[config.mk]
export PLATFORM = asap7
export DESIGN_NAME = seq_divider
export DESIGN_NICKNAME = d
export VERILOG_FILES = /design/src/rtl/div_pkg.sv /design/src/rtl/cond_sub.sv /design/src/rtl/seq_divider.sv
export SDC_FILE = /design/constraint.sdc
export NUM_CORES = 1
export LEC_CHECK = 0
export BUFFER_PORTS_ARGS = -buffer_cell BUFx2_ASAP7_75t_R
export CAP_MARGIN = 10
export CORE_UTILIZATION = 50
export CORNER = TC
export DETAILED_ROUTE_END_ITERATION = 10
export GPL_ROUTABILITY_DRIVEN = 1
export PLACE_DENSITY = 0.72
export REMOVE_ABC_BUFFERS = 1
export SETUP_SLACK_MARGIN = 30.0
export SLEW_MARGIN = 40
export SYNTH_ARGS = -nofsm -noshare
export SYNTH_HDL_FRONTEND = slang
export SYNTH_SLANG_ARGS = --single-unit
export TNS_END_PERCENT = 5
[constraint.sdc]
# times in ps, capacitances in fF
create_clock -name clk -period 335 [get_ports clk]
set_clock_uncertainty 10 [all_clocks]
set_input_delay 33.5 -clock clk [delete_from_list [all_inputs] [get_ports clk]]
set_output_delay 33.5 -clock clk [all_outputs]
set_load 1 [all_outputs]
[src/rtl/div_pkg.sv]
// div_pkg
//   Shared definitions for the sequential restoring divider.
//   W_DEF        default divisor/remainder width (dividend/quotient are 2*W)
//   state_e      controller state encoding
//   DBZ_QUOTIENT all-ones quotient reported on divide-by-zero (slice to 2*W)
package div_pkg;

  localparam int W_DEF = 3;

  typedef enum logic [1:0] {
    IDLE = 2'd0,
    RUN  = 2'd1,
    DONE = 2'd2
  } state_e;

  // Wide enough for any practical W; users take the low 2*W bits.
  localparam logic [63:0] DBZ_QUOTIENT = '1;

endpackage

[src/rtl/cond_sub.sv]
// cond_sub
//   N-bit ripple-borrow subtractor built from full-adder cells (a + ~b + 1).
//   Ports:
//     a_i         minuend
//     b_i         subtrahend
//     diff_o      a_i - b_i (modulo 2^N)
//     no_borrow_o 1 when a_i >= b_i
module cond_sub
  import div_pkg::*;
#(
  parameter int N = W_DEF + 1
) (
  input  logic [N-1:0] a_i,
  input  logic [N-1:0] b_i,
  output logic [N-1:0] diff_o,
  output logic         no_borrow_o
);

  logic [N:0] carry;

  assign carry[0] = 1'b1;

  for (genvar i = 0; i < N; i++) begin : g_fa
    logic bn;
    assign bn          = ~b_i[i];
    assign diff_o[i]   = a_i[i] ^ bn ^ carry[i];
    assign carry[i+1]  = (a_i[i] & bn) | (a_i[i] & carry[i]) | (bn & carry[i]);
  end

  // Carry out of a + ~b + 1 is the inverted borrow.
  assign no_borrow_o = carry[N];

endmodule

[src/rtl/seq_divider.sv]
// seq_divider
//   Multi-cycle restoring divider, one quotient bit per clock, MSB first.
//   Ports:
//     clk, rst      clock and synchronous active-high reset
//     start         request, accepted in IDLE or in the DONE pulse cycle
//     dividend      2W-bit dividend, sampled on the accepting edge
//     divisor       W-bit divisor, sampled on the accepting edge
//     busy          high while quotient bits are being produced
//     done          one-cycle pulse, results valid
//     quotient      2W-bit quotient, held until next result
//     remainder     W-bit remainder, held until next result
//     div_by_zero   set with done when the divisor was zero
//
//   state | meaning
//   ------+-----------------------------------------------------------
//   IDLE  | waiting for start
//   RUN   | one restoring step per edge, 2W steps
//   DONE  | done pulse; start accepted here. Entered with done low on a
//         | zero divisor, so that result appears one edge later.
module seq_divider
  import div_pkg::*;
#(
  parameter int W = W_DEF
) (
  input  logic           clk,
  input  logic           rst,
  input  logic           start,
  input  logic [2*W-1:0] dividend,
  input  logic [W-1:0]   divisor,
  output logic           busy,
  output logic           done,
  output logic [2*W-1:0] quotient,
  output logic [W-1:0]   remainder,
  output logic           div_by_zero
);

  localparam int                CNT_W    = $clog2(2 * W);
  localparam logic [CNT_W-1:0]  CNT_LAST = CNT_W'(2 * W - 1);

  state_e           state_q;
  logic             busy_q, done_q, dbz_q;
  logic [2*W-1:0]   quot_q, dvd_q, qsr_q, qsr_d;
  logic [W-1:0]     rem_q, dvs_q;
  logic [W:0]       pr_q, pr_shift, pr_d, diff;
  logic             no_borrow;
  logic [CNT_W-1:0] cnt_q;
  logic             accept;
  logic             unused_pr_msb;

  assign pr_shift = {pr_q[W-1:0], dvd_q[2*W-1]};

  cond_sub #(.N(W + 1)) u_sub (
    .a_i         (pr_shift),
    .b_i         ({1'b0, dvs_q}),
    .diff_o      (diff),
    .no_borrow_o (no_borrow)
  );

  assign pr_d  = no_borrow ? diff : pr_shift;
  assign qsr_d = {qsr_q[2*W-2:0], no_borrow};

  // Restoring keeps the stored partial remainder below the divisor,
  // so its top bit is always zero between steps.
  assign unused_pr_msb = pr_q[W];

  assign accept = start && ((state_q == IDLE) || ((state_q == DONE) && done_q));

  always_ff @(posedge clk) begin
    if (rst) begin
      state_q <= IDLE;
      busy_q  <= 1'b0;
      done_q  <= 1'b0;
      dbz_q   <= 1'b0;
      quot_q  <= '0;
      rem_q   <= '0;
      dvd_q   <= '0;
      dvs_q   <= '0;
      qsr_q   <= '0;
      pr_q    <= '0;
      cnt_q   <= '0;
    end else begin
      done_q <= 1'b0;
      if (accept) begin
        dvd_q <= dividend;
        dvs_q <= divisor;
        pr_q  <= '0;
        qsr_q <= '0;
        cnt_q <= CNT_LAST;
        dbz_q <= 1'b0;
        if (divisor != '0) begin
          state_q <= RUN;
          busy_q  <= 1'b1;
        end else begin
          state_q <= DONE;
          busy_q  <= 1'b0;
        end
      end else begin
        case (state_q)
          RUN: begin
            pr_q  <= pr_d;
            qsr_q <= qsr_d;
            dvd_q <= {dvd_q[2*W-2:0], 1'b0};
            if (cnt_q == '0) begin
              quot_q  <= qsr_d;
              rem_q   <= pr_d[W-1:0];
              busy_q  <= 1'b0;
              done_q  <= 1'b1;
              state_q <= DONE;
            end else begin
              cnt_q <= cnt_q - 1'b1;
            end
          end
          DONE: begin
            if (!done_q) begin
              quot_q <= DBZ_QUOTIENT[2*W-1:0];
              rem_q  <= dvd_q[W-1:0];
              dbz_q  <= 1'b1;
              done_q <= 1'b1;
            end else begin
              state_q <= IDLE;
            end
          end
          default: state_q <= IDLE;
        endcase
      end
    end
  end

  assign busy        = busy_q;
  assign done        = done_q;
  assign quotient    = quot_q;
  assign remainder   = rem_q;
  assign div_by_zero = dbz_q;

endmodule
==> results of run 1 <==
## report_power, final
part           internal, mW  switching (mW)  leakage (nW)
Sequential            0.140          0.0106          7.60
Clock                0.0222          0.0400         0.554
Combinational        0.0452          0.0465          14.5
Total                 0.208          0.0971          22.7
## worst max-delay path, cell delays in order, from the launching register on
cell	delay, ps
DFFHQNx1	61
INVx2	14
AND2x2	24
FAx1	47
NOR2x1	31
AO21x2	35
AND3x1	24
OR3x1	33
AOI21x1	13
## what timing repair did
| action | CTS | global route |
|---|---|---|
| resized for setup | 0 | 2 |
| endpoints found under the hold margin | 1 | 1 |
| hold buffers | 1 | 1 |
| setup buffers | 0 | 2 |
| setup endpoints to repair | 0 | 2 |
## state kept, by name, summed over array words and instances (netlist names)
register / count
done: 1
qsr_q: 5
state_q: 2
pr_q: 3
busy: 1
dvs_q: 3
quotient: 6
cnt_q: 3
dvd_q: 6
div_by_zero: 1
remainder: 3
## worst paths after layout
kind                            startpoint       end  slack, ps
worst min register to register        busy      busy         56
worst max-delay path              dvs_q[0]   pr_q[1]         32
worst min-delay path                   rst  cnt_q[0]          1
worst max register to register    dvs_q[0]   pr_q[1]         32
## stage by stage
step	std cells	util (%)	area, µm²
3_3_place_gp	251	57.4	26.6
2_1_floorplan	177	-	23.4
6_report	263	59.5	27.5
5_1_grt	263	59.5	27.5
3_5_place_dp	251	57.4	26.6
4_1_cts	260	58.9	27.3
## metal layers
layer,vias to the layer above,GRT usage (%),share of wire [%]
M5,0,2.36,3.0
M7,-,0,0
M2,902,16.4,41
M6,0,0,0
M4,15,2.94,10
M1,691,-,-
M3,106,14.0,46
## cells by family after synthesis
logic type	Yosys count
xor gates and xnor gates	1
buffers and inverters	42
and+or+nand+nor	48
AOI/OAI and AO/OA	60
DFF	34
adders and majority gates	1
## placed cells by master, fill, tap and decap left out, types with 2 or more instances in the layout
master    Yosys  routed
NAND2x1      13      13
AOI211x1      2       2
DFFHQNx1     34      34
BUFx3         1       3
AO32x1        6       6
AO21x1        8       7
INVx1        32      31
OR3x1         7       7
AND3x1       10      10
AOI21x1       7       7
OR2x2         2       2
AO221x2       5       5
BUFx2         8      32
AO21x2        1       2
NOR2x1        6       6
AND2x2        6       6
OA21x2       13      13
OA211x2      15      15
## layout make-up
cell class | instances | area (µm²) | area share, %
Timing Repair Buffer | 28 | 2.08 | 7.57
Clock inverter | 1 | 0.0729 | 0.265
Multi-Input combinational cell | 110 | 12.0 | 43.5
Sequential cell | 34 | 9.91 | 36.0
Inverter | 33 | 1.52 | 5.51
Tap cell | 50 | 1.46 | 5.30
Clock buffer | 7 | 0.510 | 1.85
==> reports/results.tsv, run 1 <==
metric	value	unit
outcome	completed	
Arr. time, crit path	333	ps
DRT M2 WL	178	µm
Worst setup SP type	flip-flop	
Initial Util	51.9	%
vias in the first global route	1626	
I/O pin count	24	
CTS H-tree lvls	2	
Ys Warns	1	
area grow syn2layout	14.5	%
most common cell in the netlist	DFFHQNx1	
crit share post-route	90.4	%
sequential share of the synthesized area	41.2	%
Synth top cells by count	DFFHQNx1, INVx1, OA211x2, NAND2x1, OA21x2	
Adder-Cell Fraction of Synth Area	0.849	%
achievable frequency	3.30	GHz
Detail Route Antenna Nets	0	
core area	46.3	µm²
Worst slew margin	69.9	%
nets@finish	225	
Clock Sinks	34	
Setup crit end kind	flip-flop	
RSZ-0062 raised after global routing	true	
largest net degree at the start of global routing	15	
#FFs+latches synth	34	
M4 Wirelength	46	µm
total gr overflow	0	
Worst-Skew Late Latency	51	ps
Max clock buf depth	2	
IO Port Bufs	23	
power per cell area	11100	mW/mm²
leakage power figure	22.7	nW
Die W	8.93	µm
Min-Delay Path Depth	2	
wire per inst	1.67	µm
FILL cells	246	
Synth Cell Area	24.0	µm²
CTS tree	done	
Synth area leaders	DFFHQNx1, OA211x2, INVx1	
# DRC	0	
post-synthesis compound-gate area fraction	29.2	%
CP max FO	4	
Hold Fails Final Rpt	0	
Total GRT Usage	7.32	%
Place WS	31.3	ps
n_diodes	0	
leading area contributor after synthesis	DFFHQNx1	
M3 Routed Length	200	µm
area share of xor/xnor cells in the synthesized design	0.667	%
min Tclk post-route	303	ps
FF-to-FF path depth	8	
gp weighted congestion	0.497	
total power	0.305	mW
FFs w/ async S/R, synth	0	%
DIE AREA	79.8	µm²
first-pass GRT wire length	723	µm
via count	1714	
simple-gate portion of the synthesized area	19.0	%
Finish-stage setup viols	0	
PnR worst setup slack	32.1	ps
number of distinct library cells after synthesis	28	
setup TNS	0	ps
largest family of logic cells by synthesized area	compound AO/OA/AOI/OAI gates	
chip height	8.93	µm
row count	25	
top cell type's share of synthesized area	41.2	%
Worst-Margin Slew	96.3	ps
Initial DRT Pass Iterations	3	
prevailing post-synth register cell	DFFHQNx1	
Cells after Synth	186	
Syn Area/Cell	0.129	µm²
Iteration-0 DRC Markers	30	
Worst-path clk slew	31	ps
Max VDD drop	2.29	mV
Hold/Removal Path Class	in -> reg	
hold_ws	1.41	ps
hpwl dp	325	µm
Total Routed Length	439	µm
Avg Vias per Cell	6.52	
total CTS buffers	5	
WS Path Type	reg -> reg	
Slew Viols, Final	0	
Worst EP required	365	ps
CTS root buf	BUFx2	
fraction of final layout cells sized beyond drive strength 1	39.4	%
max-cap violations	0	
Note: power is estimated with default switching activity, not from simulation.
==> inputs of run 2 (changes only) <==
- clock period: 335 -> 360 ps (I/O delays scaled with it)
==> run 2 against run 1 <==
Against the previous run: utilization increased by 0.54 points; count of clock-buffer cells in the layout grew 1; register-to-register slack better by 23 ps; setup slack gained 23 ps; non-clock buffer count is 3 lower; critical path depth unchanged; fmax fell by 0.80%; largest cell class unchanged.
==> reports/results.tsv, run 2 (synthesized netlist as in run 1, its figures left out) <==
metric	value	unit
outcome	completed	
Hold/Removal Path Class	in -> reg	
leakage power figure	23.2	nW
nets@finish	222	
Finish-stage setup viols	0	
Post-DP Area	26.5	µm²
Arr. time, crit path	337	ps
hpwl dp	322	µm
R2R Path Start	dvs_q[0]	
RSZ-0062 raised after global routing	false	
FILL cells	225	
hold_sp	rst	
Design Area, Final	27.8	µm²
Worst slew margin	67.3	%
M3 Routed Length	215	µm
area grow syn2layout	15.5	%
Die W	8.93	µm
Total GRT Usage	7.32	%
Setup crit end kind	flip-flop	
CTS root buf	BUFx2	
WS Path Type	reg -> reg	
total CTS buffers	5	
M4 Wirelength	41	µm
vias in the first global route	1619	
most frequent cells in the layout	DFFHQNx1, INVx1, BUFx2	
first-pass GRT wire length	734	µm
Worst-Skew Late Latency	53	ps
Avg Vias per Cell	6.55	
setup TNS	0	ps
IO Port Bufs	23	
hold_ws	3.34	ps
Slew Viols, Final	0	
crit share post-route	84.8	%
total gr overflow	0	
most common cell after layout, fill and taps aside	DFFHQNx1	
placed insts	250	
CP max FO	4	
Detail Route Antenna Nets	0	
Clock Sinks	34	
Worst-path clk slew	35	ps
max-cap violations	0	
Top Layer Used	M5	
min Tclk post-route	305	ps
row count	25	
DRT M2 WL	169	µm
# DRC	0	
Initial Util	51.9	%
Initial DRT Pass Iterations	3	
Max VDD drop	2.70	mV
n_diodes	0	
largest net degree at the start of global routing	15	
Worst setup SP type	flip-flop	
fraction of final layout cells sized beyond drive strength 1	37.6	%
DIE AREA	79.8	µm²
gp weighted congestion	0.497	
CP Launch Point	dvs_q[0]	
via count	1703	
core area	46.3	µm²
wire per inst	1.68	µm
power per cell area	11600	mW/mm²
chip height	8.93	µm
Worst EP required	391	ps
Hold Fails Final Rpt	0	
Worst-Margin Slew	105	ps
Max clock buf depth	2	
achievable frequency	3.27	GHz
post-route insts no fill	260	
I/O pin count	24	
CTS H-tree lvls	2	
CTS tree	done	
Total Routed Length	438	µm
Iteration-0 DRC Markers	39	
total power	0.321	mW
[run 2: report_power, final]
part,internal (mW),switching (mW),leakage (nW),total (mW)
registers,0.131,0.0106,7.60,0.141
logic,0.0398,0.0417,14.1,0.0815
clock network,0.0582,0.0402,1.50,0.0984
[run 2: worst max-delay path: stages, from the launching register on]
cell,delay [ps]
DFFHQNx1,59
INVx1,18
AND2x2,26
FAx1,46
NAND2x1,27
AO21x1,35
AND3x1,27
OR3x1,32
AOI21x1,13
[run 2: area by class of cell]
| type | instances | area [µm²] | share of cell area (%) |
|---|---|---|---|
| clock buffer | 8 | 1.12 | 4.04 |
| inverter | 33 | 1.50 | 5.41 |
| multi-input combinational | 110 | 12.0 | 43.0 |
| sequential | 34 | 9.91 | 35.7 |
| tap | 50 | 1.46 | 5.25 |
| timing repair buffer | 25 | 1.82 | 6.56 |
[run 2: timing repair]
| action | CTS | global route |
|---|---|---|
| gates resized for setup | 0 | 0 |
| hold buffers | 1 | 1 |
| setup buffers | 0 | 0 |
| endpoints found under the hold margin | 1 | 1 |
[run 2: per-stage QoR]
stage               setup WS [ps]  util [%]
CTS                          55.9      59.8
finish                       54.6      60.0
detailed placement           56.6      57.3
floorplan                    72.8         -
global placement             66.9      57.3
global route                 41.6      60.0
[run 2: final timing paths]
kind / to / slack (ps) / cells past startpoint
hold / removal: dvd_q[0] / 3 / 2
setup reg to reg: pr_q[1] / 55 / 8
setup / recovery: pr_q[1] / 55 / 8
hold reg to reg: busy / 55 / 2
[run 2: routing by layer]
metal / GRT usage (%) / vias to the layer above
M1: - / 685
M2: 16.2 / 917
M3: 14.4 / 85
M4: 3.04 / 16
M5: 2.09 / 0
M6: 0 / 0
M7: 0 / -
